**src/rtl/unsigned_divider_restoring_16.sv**
```systemverilog
// unsigned_divider_restoring_16
//   Sequential radix-2 restoring divider. Divides a 2*WIDTH-bit unsigned
//   dividend by a WIDTH-bit unsigned divisor, one quotient bit per clock,
//   MSB first. Used beside the multiplier datapath to recover an operand
//   from a product (product / A -> B).
//
// Ports
//   clk, rst_n           rising-edge clock, synchronous active-low reset
//   in_valid/in_ready    operand handshake (accepted only in IDLE)
//   dividend [2W-1:0]    unsigned dividend
//   divisor  [W-1:0]     unsigned divisor
//   out_valid/out_ready  result handshake (result held until accepted)
//   quotient [2W-1:0]    floor(dividend/divisor), all ones on divide-by-zero
//   remainder[W-1:0]     dividend mod divisor, 0 on divide-by-zero
//   div_by_zero          divisor was 0 for this result
//   q_overflow           quotient does not fit in W bits
module unsigned_divider_restoring_16 #(
    parameter int WIDTH = 16
) (
    input  logic                 clk,
    input  logic                 rst_n,
    input  logic                 in_valid,
    output logic                 in_ready,
    input  logic [2*WIDTH-1:0]   dividend,
    input  logic [WIDTH-1:0]     divisor,
    output logic                 out_valid,
    input  logic                 out_ready,
    output logic [2*WIDTH-1:0]   quotient,
    output logic [WIDTH-1:0]     remainder,
    output logic                 div_by_zero,
    output logic                 q_overflow
);

    localparam int DW = 2 * WIDTH;
    localparam int CW = $clog2(DW);

    typedef enum logic [1:0] {IDLE, CALC, DONE} state_t;

    state_t            state_q, state_d;
    // Dividend bits shift out of the top while quotient bits shift in at
    // the bottom; after DW steps this register holds the quotient.
    logic [DW-1:0]     sh_q, sh_d;
    logic [WIDTH-1:0]  rem_q, rem_d;
    logic [WIDTH-1:0]  dvs_q, dvs_d;
    logic [CW-1:0]     cnt_q, cnt_d;
    logic              dz_q, dz_d;

    logic              in_ready_q, in_ready_d;
    logic              out_valid_q, out_valid_d;
    logic [DW-1:0]     quotient_q, quotient_d;
    logic [WIDTH-1:0]  remainder_q, remainder_d;
    logic              div_by_zero_q, div_by_zero_d;
    logic              q_overflow_q, q_overflow_d;

    // Trial value is WIDTH+1 bits so the shifted-out MSB takes part in the
    // compare. When trial >= divisor the true difference is below the
    // divisor and fits in WIDTH bits, so a WIDTH-bit subtract is exact.
    logic [WIDTH:0]    trial;
    logic              ge;

    always_comb begin
        trial = {rem_q, sh_q[DW-1]};
        ge    = (trial >= {1'b0, dvs_q});

        state_d       = state_q;
        sh_d          = sh_q;
        rem_d         = rem_q;
        dvs_d         = dvs_q;
        cnt_d         = cnt_q;
        dz_d          = dz_q;
        quotient_d    = quotient_q;
        remainder_d   = remainder_q;
        div_by_zero_d = div_by_zero_q;
        q_overflow_d  = q_overflow_q;

        case (state_q)
            IDLE: begin
                if (in_valid && in_ready_q) begin
                    dvs_d = divisor;
                    rem_d = '0;
                    cnt_d = '0;
                    dz_d  = (divisor == '0);
                    if (divisor == '0) begin
                        sh_d    = '1;
                        state_d = DONE;
                    end else begin
                        sh_d    = dividend;
                        state_d = CALC;
                    end
                end
            end
            CALC: begin
                rem_d = ge ? (trial[WIDTH-1:0] - dvs_q) : trial[WIDTH-1:0];
                sh_d  = {sh_q[DW-2:0], ge};
                cnt_d = cnt_q + CW'(1);
                if (cnt_q == CW'(DW - 1)) state_d = DONE;
            end
            DONE: begin
                // First DONE cycle publishes the result; out_valid rises
                // on the same edge.
                if (!out_valid_q) begin
                    quotient_d    = sh_q;
                    remainder_d   = rem_q;
                    div_by_zero_d = dz_q;
                    q_overflow_d  = |sh_q[DW-1:WIDTH];
                end else if (out_ready) begin
                    state_d = IDLE;
                end
            end
            default: state_d = IDLE;
        endcase

        in_ready_d  = (state_d == IDLE);
        out_valid_d = (state_q == DONE) && (state_d == DONE);
    end

    always_ff @(posedge clk) begin
        if (!rst_n) begin
            state_q       <= IDLE;
            sh_q          <= '0;
            rem_q         <= '0;
            dvs_q         <= '0;
            cnt_q         <= '0;
            dz_q          <= 1'b0;
            in_ready_q    <= 1'b0;
            out_valid_q   <= 1'b0;
            quotient_q    <= '0;
            remainder_q   <= '0;
            div_by_zero_q <= 1'b0;
            q_overflow_q  <= 1'b0;
        end else begin
            state_q       <= state_d;
            sh_q          <= sh_d;
            rem_q         <= rem_d;
            dvs_q         <= dvs_d;
            cnt_q         <= cnt_d;
            dz_q          <= dz_d;
            in_ready_q    <= in_ready_d;
            out_valid_q   <= out_valid_d;
            quotient_q    <= quotient_d;
            remainder_q   <= remainder_d;
            div_by_zero_q <= div_by_zero_d;
            q_overflow_q  <= q_overflow_d;
        end
    end

    assign in_ready    = in_ready_q;
    assign out_valid   = out_valid_q;
    assign quotient    = quotient_q;
    assign remainder   = remainder_q;
    assign div_by_zero = div_by_zero_q;
    assign q_overflow  = q_overflow_q;

endmodule

```
**config.mk**
```make
export PLATFORM = ihp-sg13g2
export DESIGN_NAME = unsigned_divider_restoring_16
export DESIGN_NICKNAME = d
export VERILOG_FILES = /design/src/rtl/unsigned_divider_restoring_16.sv
export SDC_FILE = /design/constraint.sdc
export NUM_CORES = 1
export LEC_CHECK = 0
export BUFFER_PORTS_ARGS = -buffer_cell sg13g2_buf_1
export CAP_MARGIN = 20
export CORE_MARGIN = 17
export CORE_UTILIZATION = 40
export DETAILED_ROUTE_END_ITERATION = 6
export MAX_ROUTING_LAYER = Metal4
export PLACE_DENSITY = 0.65
export SETUP_SLACK_MARGIN = 0.3
export SYNTH_ARGS = -nofsm -noshare
export SYNTH_HDL_FRONTEND = slang
export SYNTH_SLANG_ARGS = --single-unit
export TNS_END_PERCENT = 10
```
**constraint.sdc**
```tcl
create_clock -name clk -period 1.9 [get_ports clk]
set_input_delay 0.095 -clock clk [delete_from_list [all_inputs] [get_ports clk]]
set_output_delay 0.095 -clock clk [all_outputs]
set_load 0.01 [all_outputs]
```
# Word-level counts from Yosys, hierarchy flattened
# Cells that the tools add are included.
# classes
n_addsub,2
eq_ne,5
shifts,0
n_lt_le_gt_ge,1
multipliers,0
bitwise_logic,1
muxes,14
reduce_logical,10
div_mod_pow,0
# op_table
op,count
$mux W32,2
$pmux W32 S2,1
$mux W16,2
$pmux W16 S2,1
$ge A17 B16 Y1,1
$logic_not A16 Y1,1
$reduce_or A16 Y1,1
$sub A16 B16 Y16,1
$mux W2,5
$pmux W5 S2,1
$pmux W2 S3,1
$reduce_and A2 Y1,3
$add A5 B1 Y5 const B,1
$eq A5 B5 Y1 const B,1
$mux W5,1
$eq A2 B2 Y1 const B,2
$logic_not A2 Y1,2
$eq A2 B1 Y1 const B,1
$logic_and A1 B1 Y1,2
$ne A2 B2 Y1 const B,1
$reduce_bool A2 Y1,1
$not A1 Y1,1
# word_totals
regBits,124
output_inout_bits,52
memories,0
input_bits,52
romBits,0
latchBits,0
word_cells,45
ram_bits,0

# Depth between registers and ports, before layout
# Gate-level depths: netlist (run 1).
# depth
depth_word,6
depth_mapped,15
mapped_depth_nobuf,10

# Worst setup path after synthesis (run 1)
# No wires, ideal clock.
# synth_timing
kind,register -> register
startpoint,reg sh_q[31]
endpoint,reg rem_q[11]
setup_ps,126
period_less_slack_ps,1814
arrival_time_ps,1688
path_buffers,4
setup_slack_ps,86
stages_incl_launch_ff,15
t_required_ps,1774
path_cell_list,dfrbpq_1 -> nand2b_2 -> o21ai_1 -> a221oi_1 -> buf_4 -> a221oi_1 -> buf_2 -> nand3b_1 -> o21ai_1 -> a221oi_1 -> buf_4 -> buf_16 -> o21ai_1 -> xor2_1 -> o21ai_1
# synth_between
elab_chain_len,3
word_cells_on_any_way,4
cone_classes,1 x add/sub; 1 x order compare; 2 x mux
# synth_rtl
element,line_no,source
from (decl),42,"logic [DW-1:0] sh_q, sh_d;"
from (signal assigned),120,sh_q <= '0;
from (signal assigned),133,sh_q <= sh_d;
$sub A16 B16 Y16 / $ge A17 B16 Y1 (equally long branches),"93, 63",
$mux W16 *,93,rem_d = ge ? (trial[WIDTH-1:0] - dvs_q) : trial[WIDTH-1:0];
$pmux W16 S2 *,76,case (state_q)
to (signal assigned),134,rem_q <= rem_d;
to (decl),43,"logic [WIDTH-1:0] rem_q, rem_d;"
# Every way passes the cells marked *; elsewhere a longest branch is shown, timed or not.
# A chain may end at the register's enable or synchronous reset.

# Final worst setup path (run 1)
# layout_timing
startpoint,reg rem_q[7]
endpoint,reg rem_q[9]
# layout_between
elab_chain_len,3
word_cells_on_any_way,4
cone_classes,1 x add/sub; 1 x order compare; 2 x mux
# layout_rtl
element,line_no
$sub A16 B16 Y16 / $ge A17 B16 Y1 (equally long branches),"93, 63"
$mux W16 *,93
$pmux W16 S2 *,76
# Marks and branches as above.

==> impl_metrics.toml, run 1 <==
[cells_and_area]
nFillCells = 1578
area_growth_pct = 36.2
number_of_cells_in_the_finished_layout_apart_from_fillers = 1051
post_route_cells_drive_above_1_share_pct = 8.47
most_common_cell_after_layout_fill_and_taps_aside = "sg13g2_buf_1"
finalCoreUtilization_pct = 56.3
insertedDiodeCount = 0
final_area_sq_um = 16000
number_of_nets_in_the_layout = 1100
final_cell_mix = "179 x sg13g2_buf_1, 124 x sg13g2_tiehi, 117 x sg13g2_dfrbpq_1"

[floorplan]
initial_core_util_pct = 41.3
core.rowCount = 44
die_outline_area_sq_um = 42100
design.portCount = 104
placeableCoreArea_sq_um = 28300
taps = 0
die_width_um = 205
die_h_um = 205

[power]
power_density_nw_per_um2 = 589
max-vdd-ir-drop_mv = 14.0
leakagePower_uw = 0.868

[timing]
number_of_max_slew_violations_in_the_final_report = 0
max_fanout_violation_count = 1
max-slew-margin-rel_pct = 83.1
timing.final.setup_violations = 0
grt_setup_unrepaired = "true"
clock.fmax_ghz = 0.537
final.period_utilization_pct = 98.0
timing_worst_slew_pin_value_ns = 0.423
final.min_clock_period_ns = 1.86
hold_viol_final = 0
clock_skew_ns = 0.00419

[critical_path]
path_max_fanout = 5
cp_launch_type = "flip-flop"
crit_arrival_ns = 2.08
required_ns = 2.12
path_class = "reg -> reg"
cp-end-kind = "flip-flop"

[clocking]
clock_tree.root_cell = "sg13g2_buf_8"
num_cts_buffers = 49
h_tree_level_count = 5
tritoncts_num_sinks = 124
max-clock-path-buffers = 3
cts_tree = "built"
clkSlewWorstSetupHoldPaths_ns = 0.02
worst_skew_pair.late_latency_ns = 0.36

[detailed_routing]
drt_first_iter_violations = 259
num_vias = 5530
drt-vias-per-instance = 5.26
detailedRoute.firstPassIterationCount = 4
drt-wirelength-per-cell_um = 22.9
final_routed_wirelength_um = 24100
post-route-drc-count = 0
antenna_left = 0

[run_status]
failed_checks = "fanout limit"
status = "complete, but fails checks"

[synth]
post_synth_main_area_contributors = "sg13g2_dfrbpq_1 52%, sg13g2_mux2_1 8.8%, sg13g2_o21ai_1 6.9%"
post_synth_num_cell_types = 31
synth.yosys.seq_area_share_pct = 51.8
number_of_warnings_issued_by_yosys = 1
synthCells = 691
synth_area_sq_um = 11700
netlist.top_cell.by_area = "sg13g2_dfrbpq_1"
synthDominantCellAreaShare_pct = 51.8
postSynth.topFlopCell = "sg13g2_dfrbpq_1"
avgSynthCellArea_sq_um = 17.0
synth.ff_latch_count = 124

[placed_design]
place_hpwl_um = 17400
gp_congestion = 0.656
io_buf_count = 103
postPlaceCellArea_sq_um = 13500
numPlacedInstances = 936

[global_route]
antenna_violations_before_repair = 0
grt_first_pass_wirelength_um = 38200
globalRoute.totalOverflow = 0
grt_util_all_layers_pct = 10.8
via_count_of_the_first_global_routing_pass = 5856
grt_start_max_net_pins = 17

[run]
maxCapViolations = 0

[min_path]
min_path_type = "in -> reg"
-- cell type report --
| type | count | area (sq um) | area share, % |
|---|---|---|---|
| clock buffer | 50 | 1510 | 9.47 |
| clock inverter | 4 | 21.8 | 0.136 |
| inverter | 17 | 94.3 | 0.591 |
| multi-input combinational | 496 | 5180 | 32.5 |
| sequential | 124 | 6090 | 38.1 |
| tie | 124 | 900 | 5.64 |
| timing repair buffer | 236 | 2160 | 13.6 |
-- cells in the mapped netlist, types with 4 or more instances --
cell type and n:
sg13g2_a21oi_1 19, sg13g2_a22oi_1 5, sg13g2_and2_1 74, sg13g2_and3_1 4, sg13g2_buf_1 42, sg13g2_buf_2 8
sg13g2_dfrbpq_1 124, sg13g2_inv_1 17, sg13g2_mux2_1 57, sg13g2_nand2_1 33, sg13g2_nand2b_1 12, sg13g2_nand3_1 11
sg13g2_nand4_1 4, sg13g2_nor2_1 75, sg13g2_nor2b_1 22, sg13g2_nor3_1 39, sg13g2_nor4_1 10, sg13g2_o21ai_1 89
sg13g2_xnor2_1 13, sg13g2_xor2_1 13
-- what timing repair did --
| action | 4_1_cts | 5_1_grt |
|---|---|---|
| endpoints found under the hold margin | 47 | 0 |
| endpoints found under the setup margin | 17 | 41 |
| setup buffers | 6 | 10 |
| hold buffers | 45 | 0 |
| resized for setup | 13 | 16 |
| pin swaps | 12 | 20 |
-- critical path, cell delays in order, from the launching register on --
cell	delay, ns
sg13g2_dfrbpq_2	0.19
sg13g2_nor2b_2	0.14
sg13g2_o21ai_1	0.15
sg13g2_buf_1	0.12
sg13g2_nor3_2	0.11
sg13g2_a22oi_1	0.14
sg13g2_nand3_1	0.08
sg13g2_nand4_1	0.15
sg13g2_a221oi_1	0.16
sg13g2_buf_2	0.16
sg13g2_o21ai_1	0.09
sg13g2_xor2_1	0.12
sg13g2_o21ai_1	0.11
-- state kept, by name, indices dropped and copies added, names as in the netlist --
name / cells
remainder: 16
rem_q: 16
cnt_q: 5
dz_q: 1
q_overflow: 1
out_valid: 1
sh_q: 32
in_ready: 1
state_q: 2
dvs_q: 16
quotient: 32
div_by_zero: 1
-- layer usage --
layer	global-route usage [%]	share of wire (%)	wire length, um
Metal5	-	0	0
Metal4	0	1.9	458
Metal3	12.2	43	10300
Metal2	19.7	55	13300
-- path summary, 6_finish.rpt --
| path | start | to | slack, ns | depth (start not counted) |
|---|---|---|---|---|
| max reg2reg | rem_q[7]$_SDFFE_PN0P_ | rem_q[9]$_SDFFE_PN0P_ | 0.04 | 12 |
| min | divisor[1] | dvs_q[1]$_SDFFE_PN0P_ | 0.02 | 3 |
| min reg2reg | rem_q[0]$_SDFFE_PN0P_ | rem_q[0]$_SDFFE_PN0P_ | 0.31 | 2 |
| max | rem_q[7]$_SDFFE_PN0P_ | rem_q[9]$_SDFFE_PN0P_ | 0.04 | 12 |
-- where the power goes --
part           internal (uW)  switching [uW]  total, uW
logic                    819             998       1820
clock network           2500             992       3490
registers               3920             175       4090
total                   7240            2160       9400
-- through the flow --
step           hold WS [ns]  setup TNS (ns)  power [uW]  setup WS [ns]
2_1_floorplan         0.213               0        5410          0.101
3_5_place_dp          0.279         -0.0801        5740        -0.0239
3_3_place_gp          0.275               0        5720         0.0709
6_report             0.0204               0        9400         0.0380
4_1_cts             0.00617               0        9380         0.0769
5_1_grt             0.00732           -1.54        9820         -0.137
-- cell families (layout without fill, tap and decap cells) --
logic type                count (synthesis)  count (layout)  synth area share, %
and+or+nand+nor                         294             294                 21.9
DFF                                     124             124                 51.8
AOI/OAI and AO/OA                       119             119                 9.52
buffers and inverters                    70             307                 4.65
muxes                                    57              57                 8.83
xor gates and xnor gates                 26              26                 3.22
other                                     1             124               0.0619
No activity file was read; power rests on OpenSTA's default activity.
==> run 2: changes to the inputs <==
MAX_ROUTING_LAYER = unset   (was Metal4)
==> impl_metrics.toml, run 2 (synthesis results as in run 1) <==
[global_route]
antenna_violations_before_repair = 0
grt_start_max_net_pins = 17
grt_first_pass_wirelength_um = 38100
globalRoute.totalOverflow = 0
grt_util_all_layers_pct = 7.78
via_count_of_the_first_global_routing_pass = 5809

[critical_path]
crit_arrival_ns = 2.08
path_max_fanout = 5
path_class = "reg -> reg"
cp_launch_type = "flip-flop"
required_ns = 2.14
cp-end-kind = "flip-flop"

[placed_design]
place_hpwl_um = 17400
numPlacedInstances = 936
io_buf_count = 103
preCtsSetupSlack_ns = -0.0239
gp_congestion = 0.527
postPlaceCellArea_sq_um = 13500

[detailed_routing]
drt-wirelength-per-cell_um = 22.9
drt-vias-per-instance = 5.26
antenna_left = 0
post-route-drc-count = 0
num_vias = 5531
final_routed_wirelength_um = 24100
drt_first_iter_violations = 266
detailedRoute.firstPassIterationCount = 4

[floorplan]
die_h_um = 205
initial_core_util_pct = 41.3
die_outline_area_sq_um = 42100
design.portCount = 104
placeableCoreArea_sq_um = 28300
taps = 0
die_width_um = 205
core.rowCount = 44

[power]
internal_power_component_uw = 7240
power.switching_uw = 2180
leakagePower_uw = 0.867
clock_power_share_pct = 37.2
sw_frac_of_total_pct = 23.1
power.combinational.fraction_pct = 19.4
seq_power_share_pct = 43.4
power_density_nw_per_um2 = 590
post-layout-total-power_uw = 9420
max-vdd-ir-drop_mv = 14.0

[timing]
grt_setup_unrepaired = "true"
final_critical_path_setup_slack_ns = 0.0556
max_fanout_violation_count = 1
timing_worst_slew_pin_value_ns = 0.436
max-slew-margin-rel_pct = 82.6
clock.fmax_ghz = 0.542
final.period_utilization_pct = 97.1
final.min_clock_period_ns = 1.84
finalSetupTns_ns = 0
hold_viol_final = 0
clock_skew_ns = 0.00494
number_of_max_slew_violations_in_the_final_report = 0
timing.final.setup_violations = 0

[clocking]
clkSlewWorstSetupHoldPaths_ns = 0.02
tritoncts_num_sinks = 124
worst_skew_pair.late_latency_ns = 0.37
num_cts_buffers = 49
h_tree_level_count = 5
clock_tree.root_cell = "sg13g2_buf_8"
max-clock-path-buffers = 3
cts_tree = "built"

[run_status]
failed_checks = "fanout limit"
status = "complete, but fails checks"

[min_path]
min_path_type = "in -> reg"

[cells_and_area]
number_of_cells_in_the_finished_layout_apart_from_fillers = 1052
nFillCells = 1577
most_common_cell_after_layout_fill_and_taps_aside = "sg13g2_buf_1"
area_growth_pct = 36.3
insertedDiodeCount = 0
final_area_sq_um = 16000
final_cell_mix = "180 x sg13g2_buf_1, 124 x sg13g2_tiehi, 117 x sg13g2_dfrbpq_1"
number_of_nets_in_the_layout = 1101
post_route_cells_drive_above_1_share_pct = 8.46

[run]
maxCapViolations = 0
## run 2: final cells by class
type / instances / area [sq um] / area share [%]
clock inverters: 4 / 21.8 / 0.136
multi-input cells: 496 / 5180 / 32.5
repair buffers: 237 / 2170 / 13.6
tie cells: 124 / 900 / 5.64
clock buffers: 50 / 1510 / 9.46
inverters: 17 / 94.3 / 0.591
flip-flops and latches: 124 / 6090 / 38.1
## run 2: worst paths after layout
| path | from | endpoint | slack, ns | depth (start not counted) |
|---|---|---|---|---|
| min reg2reg | rem_q[0]$_SDFFE_PN0P_ | rem_q[0]$_SDFFE_PN0P_ | 0.31 | 2 |
| max | rem_q[7]$_SDFFE_PN0P_ | rem_q[8]$_SDFFE_PN0P_ | 0.06 | 13 |
| min | divisor[1] | dvs_q[1]$_SDFFE_PN0P_ | 0.02 | 3 |
| max reg2reg | rem_q[7]$_SDFFE_PN0P_ | rem_q[8]$_SDFFE_PN0P_ | 0.06 | 13 |
## run 2: power by group through the flow
stage,clock [uW],sequential (uW),combinational (uW)
6_report,3500,4090,1830
2_1_floorplan,0,4040,1370
5_1_grt,3680,4120,2030
3_3_place_gp,0,4110,1610
4_1_cts,3540,4090,1750
3_5_place_dp,0,4120,1630
## run 2: routing by layer
metal | global-route usage, % | routed length (um) | up-vias
Metal1 | - | - | 3028
Metal5 | 0 | 0 | -
Metal3 | 12.2 | 10300 | 83
Metal2 | 19.8 | 13400 | 2420
Metal4 | 0 | 402 | 0
## run 2: repair_timing
action | in CTS | in global routing
setup buffers | 6 | 11
resized for setup | 13 | 16
hold buffers | 45 | 0
hold endpoints to repair | 47 | 0
setup endpoints to repair | 17 | 41
pin swaps | 12 | 20
## run 2: critical path: stages (launching register included)
cell	delay, ns
sg13g2_dfrbpq_2	0.19
sg13g2_nor2b_2	0.14
sg13g2_o21ai_1	0.15
sg13g2_buf_1	0.12
sg13g2_nor3_2	0.10
sg13g2_a22oi_1	0.13
sg13g2_nand3_1	0.08
sg13g2_nand4_1	0.15
sg13g2_a221oi_1	0.16
sg13g2_buf_2	0.16
sg13g2_nor2_2	0.07
sg13g2_buf_2	0.11
sg13g2_nand3_1	0.04
sg13g2_nand4_1	0.10
## run 2: per-stage QoR
step	util, %	hold WS, ns
2_1_floorplan	-	0.213
3_3_place_gp	47.5	0.275
3_5_place_dp	47.5	0.279
4_1_cts	55.7	0.00617
5_1_grt	56.4	0.00831
6_report	56.4	0.0204
==> run 3: changes to the inputs <==
CELL_PAD_IN_SITES_DETAIL_PLACEMENT = 1   (was unset)
CELL_PAD_IN_SITES_GLOBAL_PLACEMENT = 1   (was unset)
CTS_BUF_LIST = sg13g2_buf_16   (was unset)
PLACE_DENSITY = 0.77   (was 0.65)
==> impl_metrics.toml, run 3 (synthesis results as in run 1) <==
[detailed_routing]
metal3WireLength_um = 10800
drt-vias-per-instance = 5.43
total_routed_wire_length_on_the_metal2_layer_um = 15100
route.metal4.wl_um = 887
post-route-drc-count = 0
drt-wirelength-per-cell_um = 25.4
num_vias = 5730
antenna_left = 0
final_routed_wirelength_um = 26900
detailedRoute.firstPassIterationCount = 5
drt_first_iter_violations = 276
top_layer_used = "Metal4"

[critical_path]
worst-path-buf-inv = 11
crit_path_largest_cell_delay_ns = 0.19
path_class = "reg -> reg"
path_max_fanout = 4
required_ns = 2.05
worstPathCellList = "nor2b_2, o21ai_1, nor2_2, buf_1, buf_2, buf_1, buf_1, buf_1, buf_1, buf_1, buf_1, buf_1, buf_1, buf_1, nor2b_2, xnor2_1, o21ai_1, xor2_1, o21ai_1"
cp-end-kind = "flip-flop"
worst_path_max_delay_cell = "sg13g2_dfrbpq_1"
cp_launch_type = "flip-flop"
critical_path.most_common_cell = "sg13g2_buf_1"
timing.critical_path.max_delay_family = "buffers and inverters"
crit_arrival_ns = 2.19

[global_route]
grt_first_pass_wirelength_um = 42400
antenna_violations_before_repair = 0
globalRoute.totalOverflow = 0
grt_start_max_net_pins = 17
grt_util_all_layers_pct = 8.66
via_count_of_the_first_global_routing_pass = 6283

[floorplan]
taps = 0
design.portCount = 104
die_width_um = 205
initial_core_util_pct = 41.3
die_outline_area_sq_um = 42100
die_h_um = 205
core.rowCount = 44
placeableCoreArea_sq_um = 28300

[placed_design]
place_hpwl_um = 18700
preCtsSetupSlack_ns = -0.109
io_buf_count = 103
postPlaceCellArea_sq_um = 13500
numPlacedInstances = 942
gp_congestion = 0.544

[timing]
clock_skew_ns = 0.00559
timing.final.setup_violations = 16
max-slew-margin-rel_pct = 86.8
hold_viol_final = 0
final.min_clock_period_ns = 2.04
timing_worst_slew_pin_value_ns = 0.330
grt_setup_unrepaired = "true"
number_of_max_slew_violations_in_the_final_report = 0
final_critical_path_setup_slack_ns = -0.140
clock.fmax_ghz = 0.490
max_fanout_violation_count = 1
final.period_utilization_pct = 107

[clocking]
tritoncts_num_sinks = 124
num_cts_buffers = 49
max-clock-path-buffers = 3
cts_tree = "built"
h_tree_level_count = 5
worst_skew_pair.late_latency_ns = 0.28
clkSlewWorstSetupHoldPaths_ns = 0.02
clock_tree.root_cell = "sg13g2_buf_16"

[power]
max-vdd-ir-drop_mv = 9.99
internal_power_component_uw = 8520
power.switching_uw = 2500
clock_power_share_pct = 44.9
leakagePower_uw = 0.753
seq_power_share_pct = 37.2
sw_frac_of_total_pct = 22.7
power_density_nw_per_um2 = 672
power.combinational.fraction_pct = 18.0
post-layout-total-power_uw = 11000

[run_status]
failed_checks = "fanout limit, setup timing"
status = "complete, but fails checks"

[cells_and_area]
final_area_sq_um = 16400
most_common_cell_after_layout_fill_and_taps_aside = "sg13g2_buf_1"
post_route_cells_drive_above_1_share_pct = 7.10
number_of_cells_in_the_finished_layout_apart_from_fillers = 1056
nFillCells = 1878
insertedDiodeCount = 0
finalCoreUtilization_pct = 57.9
final_cell_mix = "214 x sg13g2_buf_1, 124 x sg13g2_tiehi, 118 x sg13g2_dfrbpq_1"
area_growth_pct = 40.0
area.sequential_sq_um = 6090
number_of_nets_in_the_layout = 1105
multi_input_area_sq_um = 5130

[min_path]
min_path_type = "in -> reg"

[run]
maxCapViolations = 0
## run 3: tightest hold or removal path, delay by kind of cell
| family | cells | cell delay (ns) |
|---|---|---|
| buffers and inverters | 1 | 0.05 |
| and+or+nand+nor | 2 | 0.11 |
## run 3: path summary, 6_finish.rpt
| check | from | end | slack, ns | cells past startpoint |
|---|---|---|---|---|
| max | rem_q[7]$_SDFFE_PN0P_ | rem_q[9]$_SDFFE_PN0P_ | -0.14 | 19 |
| min | dividend[18] | sh_q[18]$_SDFFE_PN0P_ | 0.004 | 3 |
| min reg2reg | rem_q[9]$_SDFFE_PN0P_ | rem_q[9]$_SDFFE_PN0P_ | 0.31 | 2 |
| max reg2reg | rem_q[7]$_SDFFE_PN0P_ | rem_q[9]$_SDFFE_PN0P_ | -0.14 | 19 |
## run 3: area by class of cell
cell class,instances,share of cell area (%)
multi-input combinational,496,31.3
tie,124,5.49
sequential,124,37.1
clock inverter,5,0.166
timing repair buffer,241,11.8
clock buffer,49,13.6
inverter,17,0.575
## run 3: stage by stage
step | hold WS, ns | TNS [ns]
after floorplan | 0.213 | 0
after global placement | 0.284 | 0
after detailed placement | 0.284 | -1.00
after CTS | 0.00131 | 0
after global routing | 0.000270 | -3.28
final | 0.00432 | -0.851
## run 3: routing by layer
layer,up-vias,global-route usage (%)
Metal5,-,0
Metal4,0,0
Metal1,3045,-
Metal2,2574,22.9
Metal3,111,12.9
## run 3: power groups by stage
stage / Combinational (uW) / Clock (uW) / Sequential (uW)
floorplan: 1370 / 0 / 4040
global placement: 1620 / 0 / 4110
detailed placement: 1640 / 0 / 4120
CTS: 1900 / 4990 / 4100
global route: 2200 / 5120 / 4130
finish: 1980 / 4950 / 4100
## run 3: what timing repair did
item / 4_1_cts / 5_1_grt
pin swaps: 12 / 7
setup buffers: 37 / 4
setup endpoints to repair: 17 / 17
endpoints found under the hold margin: 19 / 0
hold buffers: 19 / 0
gates resized for setup: 16 / 4
